### src/rtl/muldiv_pkg.sv
// Shared op codes, FSM state encoding and arithmetic helpers for mips_muldiv_unit.
package muldiv_pkg;

    localparam int ABS_MAX_W = 64;

    typedef enum logic [2:0] {
        OP_MULT  = 3'b000,
        OP_MULTU = 3'b001,
        OP_DIV   = 3'b010,
        OP_DIVU  = 3'b011,
        OP_MTHI  = 3'b100,
        OP_MTLO  = 3'b101,
        OP_RSV6  = 3'b110,
        OP_RSV7  = 3'b111
    } op_t;

    typedef enum logic [1:0] {
        ST_IDLE   = 2'd0,
        ST_RUN    = 2'd1,
        ST_FINISH = 2'd2
    } state_t;

    // Two's-complement magnitude; callers sign-extend into ABS_MAX_W and truncate back.
    function automatic logic [ABS_MAX_W-1:0] abs2c(input logic [ABS_MAX_W-1:0] v);
        return v[ABS_MAX_W-1] ? (~v + ABS_MAX_W'(1)) : v;
    endfunction

endpackage

### src/rtl/mips_muldiv_unit_if.sv
// Request/result bundle between the control unit (master) and the multiply/divide unit (slave).
interface mips_muldiv_unit_if #(
    parameter int WIDTH = 32
);
    import muldiv_pkg::*;

    logic             start;
    op_t              op;
    logic [WIDTH-1:0] src_a;
    logic [WIDTH-1:0] src_b;
    logic             busy;
    logic             done;
    logic [WIDTH-1:0] hi;
    logic [WIDTH-1:0] lo;

    modport master (
        output start, op, src_a, src_b,
        input  busy, done, hi, lo
    );

    modport slave (
        input  start, op, src_a, src_b,
        output busy, done, hi, lo
    );

endinterface

### src/rtl/muldiv_iter_core.sv
// One-bit-per-cycle datapath: shift-add multiply or restoring divide over a 2*WIDTH register.
module muldiv_iter_core #(
    parameter int WIDTH = 32
) (
    input  logic               clk,
    input  logic               load_i,
    input  logic               step_i,
    input  logic               mode_div_i,
    input  logic [WIDTH-1:0]   addend_i,
    input  logic [2*WIDTH-1:0] init_i,
    output logic [2*WIDTH-1:0] acc_o
);
    localparam int W2 = 2 * WIDTH;

    logic [W2-1:0]    acc_q, acc_d;
    logic [WIDTH-1:0] opnd_q;
    logic             div_q;
    logic [WIDTH:0]   sum;
    logic [WIDTH:0]   rem_sh;
    logic [WIDTH:0]   diff;

    // Multiply: upper half accumulates, lower half holds the multiplier and shifts right.
    // Divide: upper half is the partial remainder, lower half shifts in quotient bits.
    always_comb begin
        sum    = {1'b0, acc_q[W2-1:WIDTH]} + {1'b0, opnd_q};
        rem_sh = acc_q[W2-1:WIDTH-1];
        diff   = rem_sh - {1'b0, opnd_q};
        acc_d  = acc_q;
        if (div_q) begin
            if (diff[WIDTH]) begin
                acc_d = {rem_sh[WIDTH-1:0], acc_q[WIDTH-2:0], 1'b0};
            end else begin
                acc_d = {diff[WIDTH-1:0], acc_q[WIDTH-2:0], 1'b1};
            end
        end else begin
            if (acc_q[0]) begin
                acc_d = {sum, acc_q[WIDTH-1:1]};
            end else begin
                acc_d = {1'b0, acc_q[W2-1:1]};
            end
        end
    end

    always_ff @(posedge clk) begin
        if (load_i) begin
            acc_q  <= init_i;
            opnd_q <= addend_i;
            div_q  <= mode_div_i;
        end else if (step_i) begin
            acc_q  <= acc_d;
        end
    end

    assign acc_o = acc_q;

endmodule

### src/rtl/mips_muldiv_unit.sv
// MIPS HI/LO owner: iterative MULT/MULTU/DIV/DIVU, single-cycle MTHI/MTLO, start/busy/done handshake.
// Define MULDIV_FAST_MULT_EN to compute MULT/MULTU with one combinational multiply and skip RUN.
module mips_muldiv_unit
    import muldiv_pkg::*;
#(
    parameter int WIDTH = 32
) (
    input  logic              clk,
    input  logic              rst_n,
    mips_muldiv_unit_if.slave bus
);
    localparam int W2    = 2 * WIDTH;
    localparam int CNT_W = $clog2(WIDTH) + 1;

    state_t           state_q, state_d;
    logic [CNT_W-1:0] cnt_q, cnt_d;
    logic             done_q, done_d;
    logic [WIDTH-1:0] hi_q, hi_d;
    logic [WIDTH-1:0] lo_q, lo_d;

    logic is_div_q, neg_res_q, neg_rem_q, div0_q;

    logic                    op_md, op_signed, op_div, accept_md, fast_mult;
    logic signed [WIDTH-1:0] a_s, b_s;
    logic [WIDTH-1:0]        mag_a, mag_b, addend;
    logic [W2-1:0]           init_val, acc, prod;
    logic [WIDTH-1:0]        quot, rem, res_hi, res_lo;

    function automatic logic [W2-1:0] neg_w2(input logic [W2-1:0] v, input logic en);
        return en ? (~v + W2'(1)) : v;
    endfunction

    function automatic logic [WIDTH-1:0] neg_w(input logic [WIDTH-1:0] v, input logic en);
        return en ? (~v + WIDTH'(1)) : v;
    endfunction

    always_comb begin
        op_div    = (bus.op == OP_DIV) || (bus.op == OP_DIVU);
        op_signed = (bus.op == OP_MULT) || (bus.op == OP_DIV);
        op_md     = op_div || (bus.op == OP_MULT) || (bus.op == OP_MULTU);
    end

    assign accept_md = (state_q == ST_IDLE) && bus.start && op_md;
    assign a_s       = bus.src_a;
    assign b_s       = bus.src_b;
    assign mag_a     = op_signed ? WIDTH'(abs2c(ABS_MAX_W'(a_s))) : bus.src_a;
    assign mag_b     = op_signed ? WIDTH'(abs2c(ABS_MAX_W'(b_s))) : bus.src_b;
    assign addend    = op_div ? mag_b : mag_a;

`ifdef MULDIV_FAST_MULT_EN
    assign fast_mult = !op_div;
    assign init_val  = op_div ? {{WIDTH{1'b0}}, mag_a} : (W2'(mag_a) * W2'(mag_b));
`else
    assign fast_mult = 1'b0;
    assign init_val  = {{WIDTH{1'b0}}, op_div ? mag_a : mag_b};
`endif

    muldiv_iter_core #(
        .WIDTH(WIDTH)
    ) u_core (
        .clk        (clk),
        .load_i     (accept_md),
        .step_i     (state_q == ST_RUN),
        .mode_div_i (op_div),
        .addend_i   (addend),
        .init_i     (init_val),
        .acc_o      (acc)
    );

    // Sign correction applied in FINISH; a zero divisor forces LO to all ones.
    always_comb begin
        prod = neg_w2(acc, neg_res_q);
        quot = neg_w(acc[WIDTH-1:0], neg_res_q);
        rem  = neg_w(acc[W2-1:WIDTH], neg_rem_q);
        if (is_div_q) begin
            res_hi = rem;
            res_lo = div0_q ? {WIDTH{1'b1}} : quot;
        end else begin
            res_hi = prod[W2-1:WIDTH];
            res_lo = prod[WIDTH-1:0];
        end
    end

    always_comb begin
        state_d = state_q;
        cnt_d   = cnt_q;
        done_d  = 1'b0;
        hi_d    = hi_q;
        lo_d    = lo_q;
        case (state_q)
            ST_IDLE: begin
                if (bus.start) begin
                    if (op_md) begin
                        state_d = fast_mult ? ST_FINISH : ST_RUN;
                        cnt_d   = '0;
                    end else if (bus.op == OP_MTHI) begin
                        hi_d   = bus.src_a;
                        done_d = 1'b1;
                    end else if (bus.op == OP_MTLO) begin
                        lo_d   = bus.src_a;
                        done_d = 1'b1;
                    end
                end
            end
            ST_RUN: begin
                cnt_d = cnt_q + CNT_W'(1);
                if (cnt_q == CNT_W'(WIDTH - 1)) begin
                    state_d = ST_FINISH;
                end
            end
            ST_FINISH: begin
                hi_d    = res_hi;
                lo_d    = res_lo;
                done_d  = 1'b1;
                cnt_d   = '0;
                state_d = ST_IDLE;
            end
            default: begin
                state_d = ST_IDLE;
                cnt_d   = '0;
            end
        endcase
    end

    always_ff @(posedge clk or negedge rst_n) begin
        if (!rst_n) begin
            state_q <= ST_IDLE;
            cnt_q   <= '0;
            done_q  <= 1'b0;
            hi_q    <= '0;
            lo_q    <= '0;
        end else begin
            state_q <= state_d;
            cnt_q   <= cnt_d;
            done_q  <= done_d;
            hi_q    <= hi_d;
            lo_q    <= lo_d;
        end
    end

    // Operation attributes are only consumed after an accept, so they carry no reset.
    always_ff @(posedge clk) begin
        if (accept_md) begin
            is_div_q  <= op_div;
            neg_res_q <= op_signed && (a_s[WIDTH-1] ^ b_s[WIDTH-1]);
            neg_rem_q <= op_signed && a_s[WIDTH-1];
            div0_q    <= (bus.src_b == '0);
        end
    end

    assign bus.busy = (state_q != ST_IDLE);
    assign bus.done = done_q;
    assign bus.hi   = hi_q;
    assign bus.lo   = lo_q;

endmodule

### src/flat_wrapper.sv
// flat-port wrapper written by rule: the top's interface ports become plain ports
module mips_muldiv_unit_flat import muldiv_pkg::*;
#(
    parameter int WIDTH = 32
)
  (clk, rst_n, bus_start, bus_op, bus_src_a, bus_src_b, bus_busy, bus_done, bus_hi, bus_lo);
  mips_muldiv_unit_if #(.WIDTH(WIDTH)) bus_i ();
  input  logic clk;
  input  logic rst_n;
  input wire logic [$bits(bus_i.start)-1:0] bus_start;
  input wire logic [$bits(bus_i.op)-1:0] bus_op;
  input wire logic [$bits(bus_i.src_a)-1:0] bus_src_a;
  input wire logic [$bits(bus_i.src_b)-1:0] bus_src_b;
  output wire logic [$bits(bus_i.busy)-1:0] bus_busy;
  output wire logic [$bits(bus_i.done)-1:0] bus_done;
  output wire logic [$bits(bus_i.hi)-1:0] bus_hi;
  output wire logic [$bits(bus_i.lo)-1:0] bus_lo;
  assign bus_i.start = bus_start;
  assign bus_i.op = bus_op;
  assign bus_i.src_a = bus_src_a;
  assign bus_i.src_b = bus_src_b;
  assign bus_busy = bus_i.busy;
  assign bus_done = bus_i.done;
  assign bus_hi = bus_i.hi;
  assign bus_lo = bus_i.lo;
  mips_muldiv_unit #(.WIDTH(WIDTH)) u_core (.clk(clk), .rst_n(rst_n), .bus(bus_i));
endmodule
### config.mk
export PLATFORM = asap7
export DESIGN_NAME = mips_muldiv_unit_flat
export DESIGN_NICKNAME = d
export VERILOG_FILES = /design/src/rtl/muldiv_pkg.sv /design/src/rtl/mips_muldiv_unit_if.sv /design/src/rtl/muldiv_iter_core.sv /design/src/rtl/mips_muldiv_unit.sv /design/src/flat_wrapper.sv
export SDC_FILE = /design/constraint.sdc
export NUM_CORES = 1
export LEC_CHECK = 0
export ABC_AREA = 1
export BUFFER_PORTS_ARGS = -buffer_cell BUFx4_ASAP7_75t_R
export CAP_MARGIN = 40
export CORE_MARGIN = 1
export CORE_UTILIZATION = 40
export CORNER = TC
export CTS_BUF_LIST = BUFx16f_ASAP7_75t_R
export CTS_CLUSTER_DIAMETER = 40
export DETAILED_ROUTE_END_ITERATION = 12
export PLACE_DENSITY = 0.69
export SLEW_MARGIN = 5
export SYNTH_ARGS = -nofsm -noshare
export SYNTH_HDL_FRONTEND = slang
export SYNTH_SLANG_ARGS = --single-unit
### constraint.sdc
# times in ps, capacitances in fF
create_clock -name clk -period 400 [get_ports clk]
set_input_delay 80 -clock clk [delete_from_list [all_inputs] [get_ports clk]]
set_output_delay 80 -clock clk [all_outputs]
set_load 2 [all_outputs]
==> parameters.txt, run 1 <==
Parameter                              Value

Outcome
  Outcome    complete, but fails checks
  Failing checks    negative setup slack

Placed design
  Number of input and output port buffers inserted    around 140
  Placed Cells incl. Taps    about 3300
  Global placement routability congestion    0.6330
  DP HPWL    between 7 and 8 mm

Timing
  Share of the clock period used by the worst path after layout    1.021
  Pins over their slew limit    0
  Slew at the pin with the worst max-slew slack    211.9 ps
  Post-layout worst setup margin    -8.397 ps
  Top achievable clock speed    around 2400 MHz
  Time the final worst path needs with I/O delays and setup    a little over 400 ps
  Final hold vios    0
  Unrepaired setup endpoints after global routing    yes
  Setup-failing EPs final    25
  Final-layout setup total negative slack    -130.7 ps
  Rel. slew slack    0.3380
  Worst hold slack    around 22 ps
  Clock Skews    22.02 ps

Die
  Vertical die dimension    around 30 um
  IO Count    about 140
  Die area    902.2 um2
  Horizontal extent of the die    between 30 and 40 um
  Standard cell core area    around 800 um2
  Std cell rows    103
  Initial core utilization    0.4042

Synth
  Post-synth ARST share    0.4220
  Number of instances in the synthesized netlist    2848
  Most area-hungry cell type in the Yosys netlist    AOI21x1_ASAP7_75t_R
  Average cell area after synthesis    ~0.11 um2
  Count of state elements after synthesis    around 170
  Fraction of the yosys area taken by sequential cells    0.1808
  Most common library cells after synthesis    INVx1_ASAP7_75t_R (395), NAND2x1_ASAP7_75t_R (331), NOR2x1_ASAP7_75t_R (320), AOI21x1_ASAP7_75t_R (307), AO21x1_ASAP7_75t_R (248)
  Share of Yosys cell area claimed by the top area cell type    0.1139
  Warnings, synthesis    1
  Most common cell in the synthesized netlist    INVx1_ASAP7_75t_R
  Syn Std Cell Area    about 310 um2
  Main area contributors after synthesis    AOI21x1_ASAP7_75t_R (11%), DFFHQNx1_ASAP7_75t_R (9.3%), NAND2x1_ASAP7_75t_R (9.2%), NOR2x1_ASAP7_75t_R (8.9%), DFFASRHQNx1_ASAP7_75t_R (8.8%)
  Distinct cell type count of the synthesized netlist    44
  Most frequently used flop master after synthesis    DFFHQNx1_ASAP7_75t_R

Clocking
  Maximum count of clock buffers along a single path    2
  Insertion delay to the later sink of the worst-skew pair    just under 80 ps
  Clock Sinks    around 170
  Clock tree root driver cell    BUFx16f_ASAP7_75t_R
  Clock-pin slew reported for the worst setup and hold paths after clock tree synthesis    15 ps
  Number of buffers created by CTS    17
  Clock tree from TritonCTS    built
  H-tree Lvls    4

Cells and area
  Number of inserted diodes    0
  Proportion of layout cells with a drive suffix above 1    0.2682
  Final core utilization    0.4484
  Non-filler cells in the finished layout    3338
  Number of nets in the final layout    3139
  Area added between synthesis and finish    10.93%
  Total of fill cells in the finished design    slightly above 4000

Pwr
  Comb pwr share    0.760
  Internal power summed over all cells    3.407 mW
  Power share of the sequential group    0.152
  Overall Power    approximately 7 mW
  PwrDens    between 15000 and 20000 mW/mm2
  IR drop worst, VDD    6.810 mV
  Leak    between 200 and 300 nW
  Switching Fraction    0.5113
  P_sw    about 3.6 mW
  Clock network power share    0.088

Global route
  First-pass GRT wire length    roughly 13 mm
  Maximum number of pins on one net before global-route repair    between 80 and 90
  Total routing usage reported by global routing    0.1165
  Via count of the first global-routing pass    between 20000 and 25000
  Remaining Overflow, GRT    0

Route
  DRC violation count after routing    0
  Number of detailed-route iterations in the first pass    4
  Avg WL per Cell    between 2 and 3 um
  Via count of the routed design    around 25000
  Total wirelength of the detailed-routed design    about 8.8 mm
  Drt first-iter violations    371
  Vias per Instance    7.566
  Antenna Nets Post-Route    0

Worst hold path
  Worst hold path type    in2async

Job
  MaxCap Viol Count    0

Setup path
  Critical Path Source Type    flop
  Data required time at the worst endpoint    roughly 450 ps
  Worst Setup End Kind    flop
  Setup slack of the most critical reg-to-reg path    -8 ps
  Start-to-end type of the worst setup path    reg2reg
  Critical path peak fanout    6
  Arrival time of data at the critical path endpoint    between 400 and 500 ps
==> critical path: stages, from the launching register on <==
cell                  delay [ps]
DFFHQNx2_ASAP7_75t_R          67
INVx3_ASAP7_75t_R             17
NOR2x2_ASAP7_75t_R            15
FAx1_ASAP7_75t_R              42
OAI21x1_ASAP7_75t_R           26
AOI21x1_ASAP7_75t_R           30
NAND2x1_ASAP7_75t_R           15
AOI21x1_ASAP7_75t_R           19
OAI21x1_ASAP7_75t_R           17
NAND3x2_ASAP7_75t_R           26
NAND2x2_ASAP7_75t_R           21
BUFx4f_ASAP7_75t_R            29
AOI21x1_ASAP7_75t_R           15
AOI21x1_ASAP7_75t_R           16
AOI21x1_ASAP7_75t_R           16
==> final cells by class <==
| class | instances | area, um2 | area share |
|---|---|---|---|
| tie | 73 | 3.193 | 0.009155 |
| sequential | 173 | 56.88 | 0.1631 |
| tap | 258 | 7.523 | 0.02157 |
| inverter | 406 | 18.05 | 0.05175 |
| timing repair buffer | 304 | 30.34 | 0.08699 |
| multi-input combinational | 2092 | 224.6 | 0.6439 |
| clock inverter | 12 | 1.793 | 0.005142 |
| clock buffer | 20 | 6.415 | 0.01839 |
==> cell families after synthesis <==
family / count (synthesis) / share of synthesized area
AOI/OAI and AO/OA: 935 / 0.3290
xor gates and xnor gates: 199 / 0.1019
other: 1 / 0.0001391
and+or+nand+nor: 952 / 0.2799
adders and majority gates: 6 / 0.002968
buffers and inverters: 582 / 0.1054
DFF: 173 / 0.1808
==> sequential cells by signal, indices dropped and copies added (netlist names), 2 cells and up <==
| name | count |
|---|---|
| u_core.state_q | 2 |
| u_core.bus.hi | 32 |
| u_core.u_core.acc_o | 64 |
| u_core.cnt_q | 6 |
| u_core.u_core.opnd_q | 32 |
| u_core.bus.lo | 32 |
==> stage by stage <==
step / setup WS (ps) / area (um2)
2_1_floorplan: -2.807 / 317.7
3_3_place_gp: -1.671 / 339.7
3_5_place_dp: -3.354 / 339.7
4_1_cts: 3.424 / 347.9
5_1_grt: -17.64 / 348.8
6_report: -8.397 / 348.8
==> metal layers <==
metal / vias to the layer above / part of all wire / routed length (um) / global-route usage
M1: 9579 / - / - / -
M2: 13910 / 0.35 / 3108 / 0.2648
M3: 1633 / 0.52 / 4541 / 0.2535
M4: 139 / 0.11 / 950 / 0.02336
M5: 0 / 0.021 / 184 / 0.01993
M6: 0 / 0 / 0 / 0
M7: - / 0 / 0 / 0
==> path summary, 6_finish.rpt <==
path / from / to / cells after the start
worst max-delay path: u_core.u_core.acc_o[31] / u_core.u_core.acc_o[49] / 14
worst min-delay path: rst_n / u_core.bus.lo[8] / 1
worst max register to register: u_core.u_core.acc_o[31] / u_core.u_core.acc_o[49] / 14
worst min register to register: u_core.div0_q / u_core.div0_q / 1
max in group asynchronous: rst_n / u_core.bus.hi[10] / 2
min in group clk: bus_src_b[26] / u_core.u_core.opnd_q[26] / 4
==> power by group through the flow <==
| stage | Combinational (mW) | Clock, mW | Sequential (mW) |
|---|---|---|---|
| 2_1_floorplan | 4.60 | 0 | 0.974 |
| 5_1_grt | 5.52 | 0.632 | 1.07 |
| 3_3_place_gp | 5.20 | 0 | 1.07 |
| 4_1_cts | 5.23 | 0.617 | 1.06 |
| 3_5_place_dp | 5.22 | 0 | 1.07 |
| 6_report | 5.30 | 0.616 | 1.06 |
==> placed cells by master (no fill, tap or decap), types with 4 or more instances in the layout <==
cell type and count:
NOR3x1_ASAP7_75t_R 9, OA22x2_ASAP7_75t_R 5, AOI22x1_ASAP7_75t_R 52, BUFx3_ASAP7_75t_R 141
XNOR2x2_ASAP7_75t_R 41, BUFx6f_ASAP7_75t_R 25, OR4x1_ASAP7_75t_R 6, INVx2_ASAP7_75t_R 17
NOR2x1_ASAP7_75t_R 319, AO32x1_ASAP7_75t_R 4, XOR2x2_ASAP7_75t_R 150, TIEHIx1_ASAP7_75t_R 73
DFFHQNx1_ASAP7_75t_R 98, BUFx4_ASAP7_75t_R 135, XNOR2x1_ASAP7_75t_R 8, OR3x1_ASAP7_75t_R 19
MAJx2_ASAP7_75t_R 4, BUFx16f_ASAP7_75t_R 20, AND2x2_ASAP7_75t_R 121, OA211x2_ASAP7_75t_R 6
OAI21x1_ASAP7_75t_R 172, AOI21x1_ASAP7_75t_R 307, OA21x2_ASAP7_75t_R 104, OR2x2_ASAP7_75t_R 15
INVx1_ASAP7_75t_R 389, AND3x1_ASAP7_75t_R 55, AOI221x1_ASAP7_75t_R 6, NOR2x2_ASAP7_75t_R 12
AO221x1_ASAP7_75t_R 28, NAND2x2_ASAP7_75t_R 11, AO21x1_ASAP7_75t_R 248, NAND3x1_ASAP7_75t_R 30
AND4x1_ASAP7_75t_R 23, INVx5_ASAP7_75t_R 5, NAND2x1_ASAP7_75t_R 329, DFFASRHQNx1_ASAP7_75t_R 73
==> timing repair <==
item,4_1_cts,5_1_grt
endpoints found under the setup margin,9,33
hold buffers,0,0
setup buffers,0,8
pin swaps,1,29
resized for setup,1,5
Power figures use the tool's default switching activity.
==> run 2, diff against run 1 <==
--- a/config.mk
+++ b/config.mk
@@ -8,13 +8,15 @@
 export ABC_AREA = 1
 export BUFFER_PORTS_ARGS = -buffer_cell BUFx4_ASAP7_75t_R
 export CAP_MARGIN = 40
+export CELL_PAD_IN_SITES_DETAIL_PLACEMENT = 0
+export CELL_PAD_IN_SITES_GLOBAL_PLACEMENT = 2
 export CORE_MARGIN = 1
-export CORE_UTILIZATION = 40
+export CORE_UTILIZATION = 36
 export CORNER = TC
 export CTS_BUF_LIST = BUFx16f_ASAP7_75t_R
 export CTS_CLUSTER_DIAMETER = 40
 export DETAILED_ROUTE_END_ITERATION = 12
-export PLACE_DENSITY = 0.69
+export PLACE_DENSITY = 0.89
 export SLEW_MARGIN = 5
 export SYNTH_ARGS = -nofsm -noshare
 export SYNTH_HDL_FRONTEND = slang
==> run 2 against run 1 <==
Against the previous run: the run now ends clean; cell area increased by 0.62%; sequential share of layout area is 0.092 points lower; critical endpoint is now u_core.bus.hi[8]; hold slack gained 4.5 ps; sequential power barely moved; fmax increased by 4.6%; critical path depth down 2; power rose by 1.2%; clock skew fell by 12 ps; clock-buffer cell count decreased by 2; flip-flop and latch count is the same.
==> parameters.txt, run 2 (same netlist as run 1, synthesis figures left out) <==
Parameter                              Value

Clocking
  Maximum count of clock buffers along a single path    2
  Number of hold-repair buffers added at the cts stage    0
  Clock-pin slew reported for the worst setup and hold paths after clock tree synthesis    approximately 15 ps
  Clock Sinks    approximately 170
  Insertion delay to the later sink of the worst-skew pair    slightly below 70 ps
  H-tree Lvls    4
  Clock tree from TritonCTS    built
  Clock tree root driver cell    BUFx16f_ASAP7_75t_R
  Number of buffers created by CTS    17

Route
  DRC violation count after routing    0
  Drt first-iter violations    464
  Number of detailed-route iterations in the first pass    4
  Antenna Nets Post-Route    0
  Total wirelength of the detailed-routed design    roughly 9.5 mm
  Vias per Instance    approximately 7.6
  Via count of the routed design    25500
  Avg WL per Cell    2.827 um

Timing
  Setup-failing EPs final    0
  Rel. slew slack    0.2208
  Time the final worst path needs with I/O delays and setup    390.5 ps
  Slew at the pin with the worst max-slew slack    ~250 ps
  Top achievable clock speed    ~2600 MHz
  Post-layout worst setup margin    roughly 9.5 ps
  Clock Skews    9.745 ps
  Unrepaired setup endpoints after global routing    yes
  Pins over their slew limit    0
  Share of the clock period used by the worst path after layout    0.9763
  Worst hold slack    roughly 27 ps
  Final hold vios    0

Cells and area
  Register Area    56.91 um2
  Proportion of layout cells with a drive suffix above 1    0.2713
  Final core utilization    0.4044
  Max reg flops    64
  Area added between synthesis and finish    11.62%
  Number of inserted diodes    0
  Total of fill cells in the finished design    roughly 4500
  Most common library cell in the layout ignoring fill and taps    INVx1_ASAP7_75t_R
  Area of the multi-input gates    approximately 220 um2
  Number of nets in the final layout    between 3000 and 4000
  Commonest non-fill, non-tap cells in the layout    INVx1_ASAP7_75t_R (387), NAND2x1_ASAP7_75t_R (330), NOR2x1_ASAP7_75t_R (319), AOI21x1_ASAP7_75t_R (307), AO21x1_ASAP7_75t_R (248)

Setup path
  Critical path peak fanout    6
  Worst Setup End Kind    flop
  Depth of the most critical reg-to-reg path    12
  Critical Path Source Type    flop
  Crit Reg-Reg Endpoint    u_core.bus.hi[8]
  Data required time at the worst endpoint    roughly 440 ps
  Setup slack of the most critical reg-to-reg path    9 ps
  R2r startpoint    u_core.u_core.acc_o[3]
  Start-to-end type of the worst setup path    reg2reg
  Arrival time of data at the critical path endpoint    ~430 ps

Placed design
  DP HPWL    between 7 and 8 mm
  Global placement routability congestion    just over 0.6
  Number of input and output port buffers inserted    135
  Pre-CTS setup slack    approximately 14 ps

Die
  Initial core utilization    0.3624
  Die area    about 1000 um2
  IO Count    136
  Horizontal extent of the die    between 30 and 40 um
  Std cell rows    109
  Standard cell core area    867.7 um2
  Vertical die dimension    ~32 um

Global route
  Remaining Overflow, GRT    0
  Maximum number of pins on one net before global-route repair    between 80 and 90
  First-pass GRT wire length    roughly 14 mm
  Total routing usage reported by global routing    0.1135
  Via count of the first global-routing pass    roughly 22000

Pwr
  Overall Power    roughly 7.1 mW
  Power share of the sequential group    0.154
  P_sw    roughly 3.6 mW
  Internal power summed over all cells    roughly 3.4 mW
  Leak    between 200 and 300 nW
  Switching Fraction    0.5170
  Comb pwr share    0.759
  PwrDens    20110 mW/mm2
  Clock network power share    0.087
  IR drop worst, VDD    7.010 mV

Worst hold path
  Worst hold path type    in2async

Job
  MaxCap Viol Count    0

Outcome
  Outcome    finished, final reports clean
run 2: cell types whose count changed in the layout (fill, tap and decap cells not counted), moves of 2 or more:
cell                   change
INVx2_ASAP7_75t_R          +2
INVx1_ASAP7_75t_R          -2
BUFx3_ASAP7_75t_R          +9
CKINVDCx8_ASAP7_75t_R      +2
DFFHQNx1_ASAP7_75t_R       -2
DFFHQNx2_ASAP7_75t_R       +2
INVx3_ASAP7_75t_R          -2
BUFx16f_ASAP7_75t_R        -2
INVx5_ASAP7_75t_R          -4
INVx6_ASAP7_75t_R          +2
run 2: how the worst max path moves through the flow:
stage,startpoint,end,slack [ps],cells past startpoint
after floorplan,u_core.u_core.acc_o[31],u_core.u_core.acc_o[34],-3,15
after global placement,u_core.u_core.acc_o[35],u_core.u_core.acc_o[49],15,12
after detailed placement,u_core.u_core.acc_o[35],u_core.u_core.acc_o[49],14,12
after CTS,u_core.u_core.acc_o[35],u_core.u_core.acc_o[49],11,12
after global routing,u_core.u_core.acc_o[31],u_core.u_core.acc_o[42],-0.6,15
final,u_core.u_core.acc_o[3],u_core.bus.hi[8],9,12
run 2: worst max-delay path, stage by stage, from the launching register on:
cell                  delay (ps)
DFFHQNx2_ASAP7_75t_R          77
NAND2x1_ASAP7_75t_R           25
NOR2x1_ASAP7_75t_R            25
NAND2x1_ASAP7_75t_R           25
NOR2x1_ASAP7_75t_R            27
AND2x2_ASAP7_75t_R            34
NAND3x1_ASAP7_75t_R           24
OAI21x1_ASAP7_75t_R           21
NAND2x1_ASAP7_75t_R           25
NAND2x1_ASAP7_75t_R           15
XOR2x2_ASAP7_75t_R            38
NAND2x1_ASAP7_75t_R           10
AOI21x1_ASAP7_75t_R           15
run 2: power by group through the flow:
| stage | combinational [mW] | sequential (mW) | clock (mW) |
|---|---|---|---|
| 6_report | 5.36 | 1.09 | 0.614 |
| 5_1_grt | 5.59 | 1.10 | 0.633 |
| 4_1_cts | 5.32 | 1.08 | 0.616 |
| 3_5_place_dp | 5.31 | 1.10 | 0 |
| 3_3_place_gp | 5.30 | 1.10 | 0 |
| 2_1_floorplan | 4.60 | 0.974 | 0 |
run 2: area by class of cell:
type                            count  area share
Multi-Input combinational cell   2092      0.6398
Tap cell                          273     0.02268
Timing Repair Buffer              313     0.08895
Clock buffer                       18     0.01645
Inverter                          406     0.05143
Clock inverter                     14    0.009431
Sequential cell                   173      0.1622
Tie cell                           73    0.009098
run 2: stage by stage:
| stage | area [um2] | std cells | setup TNS (ps) |
|---|---|---|---|
| after detailed placement | 341.3 | 3326 | 0 |
| after floorplan | 317.7 | 2920 | -2.807 |
| final | 350.9 | 3362 | 0 |
| after CTS | 350.4 | 3358 | 0 |
| after global routing | 350.9 | 3362 | -0.5786 |
| after global placement | 341.3 | 3326 | 0 |
run 2: timing repair:
item,4_1_cts,5_1_grt
setup buffers,0,4
gates resized for setup,0,4
setup endpoints to repair,0,28
run 2: routing by layer:
metal | GRT usage | wire, um | vias up
M1 | - | - | 9591
M2 | 0.2708 | 3777 | 14400
M3 | 0.2345 | 4725 | 1377
M4 | 0.02592 | 855 | 137
M5 | 0.01797 | 141 | 2
M6 | 0 | 3 | 0
M7 | 0 | 0 | -
==> run 3, diff against run 2 <==
--- a/config.mk
+++ b/config.mk
@@ -20,4 +20,6 @@
 export SLEW_MARGIN = 5
 export SYNTH_ARGS = -nofsm -noshare
 export SYNTH_HDL_FRONTEND = slang
+export SYNTH_HIERARCHICAL = 1
+export SYNTH_MINIMUM_KEEP_SIZE = 0
 export SYNTH_SLANG_ARGS = --single-unit
==> run 3 against run 2 <==
Against the previous run: non-clock buffer count shrank 38; routed wire length rose by 3.6%; die area up 3.6%; via count is 2.8% higher; critical endpoint is now u_core/u_core/acc_o[55]; register-to-register slack got worse by 2 ps; hold slack worse by 7.7 ps; clock power barely moved; cell area increased by 3.4%; synthesized cell count increased by 4.6%; utilization shrank 0.20 points; clock skew is 6.1 ps higher; highest routed layer is now M5.
==> parameters.txt, run 3 <==
Parameter                              Value

Outcome
  Outcome    finished, final reports clean

Setup path
  Critical Path Source Type    flop
  Setup slack of the most critical reg-to-reg path    8 ps
  R2r startpoint    u_core/u_core/acc_o[41]
  Start-to-end type of the worst setup path    reg2reg
  Arrival time of data at the critical path endpoint    roughly 440 ps
  Depth of the most critical reg-to-reg path    13
  Data required time at the worst endpoint    roughly 450 ps
  Critical path peak fanout    11
  Crit Reg-Reg Endpoint    u_core/u_core/acc_o[55]
  Worst Setup End Kind    flop

Clocking
  Clock Sinks    approximately 170
  H-tree Lvls    4
  Insertion delay to the later sink of the worst-skew pair    72 ps
  Clock-pin slew reported for the worst setup and hold paths after clock tree synthesis    between 15 and 20 ps
  Clock tree from TritonCTS    built
  Maximum count of clock buffers along a single path    2
  Clock tree root driver cell    BUFx16f_ASAP7_75t_R
  Number of buffers created by CTS    17

Synth
  Most common cell in the synthesized netlist    NOR2x1_ASAP7_75t_R
  Most frequently used flop master after synthesis    DFFHQNx1_ASAP7_75t_R
  Number of instances in the synthesized netlist    2979
  Distinct cell type count of the synthesized netlist    46
  Share of Yosys cell area claimed by the top area cell type    0.1162
  Warnings, synthesis    34
  Main area contributors after synthesis    NOR2x1_ASAP7_75t_R (12%), OAI21x1_ASAP7_75t_R (11%), NAND2x1_ASAP7_75t_R (11%), DFFHQNx1_ASAP7_75t_R (9.0%), DFFASRHQNx1_ASAP7_75t_R (8.5%)
  Count of state elements after synthesis    between 150 and 200
  Fraction of the yosys area taken by sequential cells    0.1749
  Most common library cells after synthesis    NOR2x1_ASAP7_75t_R (434), NAND2x1_ASAP7_75t_R (403), INVx1_ASAP7_75t_R (372), OAI21x1_ASAP7_75t_R (315), AO21x1_ASAP7_75t_R (257)
  Average cell area after synthesis    approximately 0.11 um2
  Syn Std Cell Area    about 330 um2
  Most area-hungry cell type in the Yosys netlist    NOR2x1_ASAP7_75t_R
  Post-synth ARST share    0.4195

Placed design
  Number of input and output port buffers inserted    between 100 and 150
  DP HPWL    8.220 mm
  Cell area reported after detailed placement    around 350 um2
  Placed Cells incl. Taps    between 3000 and 4000
  Global placement routability congestion    between 0.6 and 0.7

Timing
  Time the final worst path needs with I/O delays and setup    392.3 ps
  Unrepaired setup endpoints after global routing    yes
  Slew at the pin with the worst max-slew slack    between 300 and 400 ps
  Share of the clock period used by the worst path after layout    0.9807
  Final hold vios    0
  Setup-failing EPs final    0
  Top achievable clock speed    about 2500 MHz
  Worst hold slack    18.92 ps
  Clock Skews    15.86 ps
  Pins over their slew limit    0
  Rel. slew slack    0.01874

Cells and area
  Number of nets in the final layout    between 3000 and 4000
  Final design instance area without fill    362.8 um2
  Commonest non-fill, non-tap cells in the layout    NOR2x1_ASAP7_75t_R (434), NAND2x1_ASAP7_75t_R (403), INVx1_ASAP7_75t_R (365), OAI21x1_ASAP7_75t_R (315), AO21x1_ASAP7_75t_R (257)
  Area of the multi-input gates    roughly 240 um2
  Number of inserted diodes    0
  Total of fill cells in the finished design    about 4900
  Area added between synthesis and finish    11.08%
  Max reg flops    64
  Proportion of layout cells with a drive suffix above 1    0.2488
  Non-filler cells in the finished layout    roughly 3500
  Register Area    between 50 and 60 um2
  Most common library cell in the layout ignoring fill and taps    NOR2x1_ASAP7_75t_R
  Final core utilization    0.4025

Route
  Via count of the routed design    about 26000
  Drt first-iter violations    roughly 450
  Number of detailed-route iterations in the first pass    5
  Vias per Instance    between 7 and 8
  DRC violation count after routing    0
  Antenna Nets Post-Route    0
  Avg WL per Cell    2.805 um
  Total wirelength of the detailed-routed design    just under 10 mm

Die
  Standard cell core area    roughly 900 um2
  Die area    around 0.0010 mm2
  IO Count    about 140
  Vertical die dimension    ~32 um
  Std cell rows    about 110
  Initial core utilization    0.3623
  Horizontal extent of the die    32.12 um

Global route
  Remaining Overflow, GRT    0
  Maximum number of pins on one net before global-route repair    85
  Total routing usage reported by global routing    0.1130
  First-pass GRT wire length    roughly 14 mm
  Via count of the first global-routing pass    between 20000 and 25000

Pwr
  Leak    between 200 and 300 nW
  IR drop worst, VDD    around 8.4 mV
  PwrDens    ~23000 mW/mm2

Job
  MaxCap Viol Count    0

Worst hold path
  Worst hold path type    in2async
run 3: changes by cell type in the layout (fill, tap and decap cells not counted), sizes merged, moves of 39 or more:
cell | previous run | this run
AOI22 | 52 | 10
BUF | 331 | 292
NAND2 | 340 | 424
OAI21 | 172 | 315
AOI21 | 307 | 214
OA21 | 104 | 65
NOR2 | 331 | 454
OA22 | 5 | 51
run 3: kinds of logic (layout without fill, tap and decap cells):
kind of cell	after synthesis	in the layout	share of synthesized area
flops	174	174	0.1749
compound gates	965	965	0.3281
xor+xnor	177	177	0.08736
buf+inv	552	702	0.09437
simple gates	1101	1101	0.3114
fa+ha+maj	8	8	0.003661
other cells	2	105	0.0002678
run 3: how the worst max path moves through the flow:
stage / to / slack, ps / start
2_1_floorplan: u_core/u_core/acc_o[57] / 3 / u_core/u_core/opnd_q[1]
3_3_place_gp: u_core/u_core/acc_o[52] / 16 / u_core/u_core/acc_o[42]
3_5_place_dp: u_core/u_core/acc_o[49] / 15 / u_core/u_core/acc_o[45]
4_1_cts: u_core/u_core/acc_o[54] / 13 / u_core/u_core/acc_o[35]
5_1_grt: u_core/u_core/acc_o[55] / -9 / u_core/u_core/acc_o[31]
6_report: u_core/u_core/acc_o[55] / 8 / u_core/u_core/acc_o[41]
run 3: what timing repair did:
| action | in CTS | in global routing |
|---|---|---|
| setup buffers | 0 | 7 |
| hold buffers | 0 | 0 |
| endpoints found under the setup margin | 0 | 14 |
| gates resized for setup | 0 | 8 |
run 3: cell type report:
cell class | count | share of cell area
Clock buffer | 17 | 0.01503
Clock inverter | 15 | 0.01069
Inverter | 395 | 0.04907
Multi-Input combinational cell | 2251 | 0.6576
Sequential cell | 174 | 0.1577
Tap cell | 278 | 0.02234
Tie cell | 105 | 0.01266
Timing Repair Buffer | 275 | 0.07495
run 3: metrics by stage:
step	TNS (ps)	setup slack (ps)	total power [mW]
floorplan	0	3.028	6.678
global placement	0	16.01	7.704
detailed placement	0	14.96	7.714
CTS	0	12.99	8.333
global route	-57.67	-8.848	8.694
finish	0	7.736	8.399
run 3: critical path, cell delays in order, from the launching register on:
cell                  delay [ps]
DFFHQNx2_ASAP7_75t_R          74
XNOR2x1_ASAP7_75t_R           43
NAND2x2_ASAP7_75t_R           29
NOR2x2_ASAP7_75t_R            19
NAND2x1_ASAP7_75t_R           19
AOI21x1_ASAP7_75t_R           18
OAI21x1_ASAP7_75t_R           23
NAND2x1_ASAP7_75t_R           13
XOR2x2_ASAP7_75t_R            38
BUFx6f_ASAP7_75t_R            26
NAND2x1_ASAP7_75t_R           14
AOI21x1_ASAP7_75t_R           15
OAI21x1_ASAP7_75t_R           18
NAND2x1_ASAP7_75t_R           13
run 3: where the power goes:
| group | internal, mW | switching [mW] | leakage, nW | total (mW) |
|---|---|---|---|---|
| combinational | 2.67 | 3.87 | 228 | 6.55 |
| clock | 0.325 | 0.288 | 11.4 | 0.612 |
| sequential | 0.979 | 0.261 | 36.7 | 1.24 |
| total | 3.98 | 4.42 | 276 | 8.40 |
run 3: layer usage:
layer / wire [um] / up-vias / share of wire / track usage
M3: 4896 / 1329 / 0.50 / 0.2330
M6: 0 / 0 / 0 / 0
M5: 188 / 0 / 0.019 / 0.01842
M1: - / 9974 / - / -
M4: 878 / 125 / 0.089 / 0.03146
M2: 3881 / 14780 / 0.39 / 0.2647
M7: 0 / - / 0 / 0
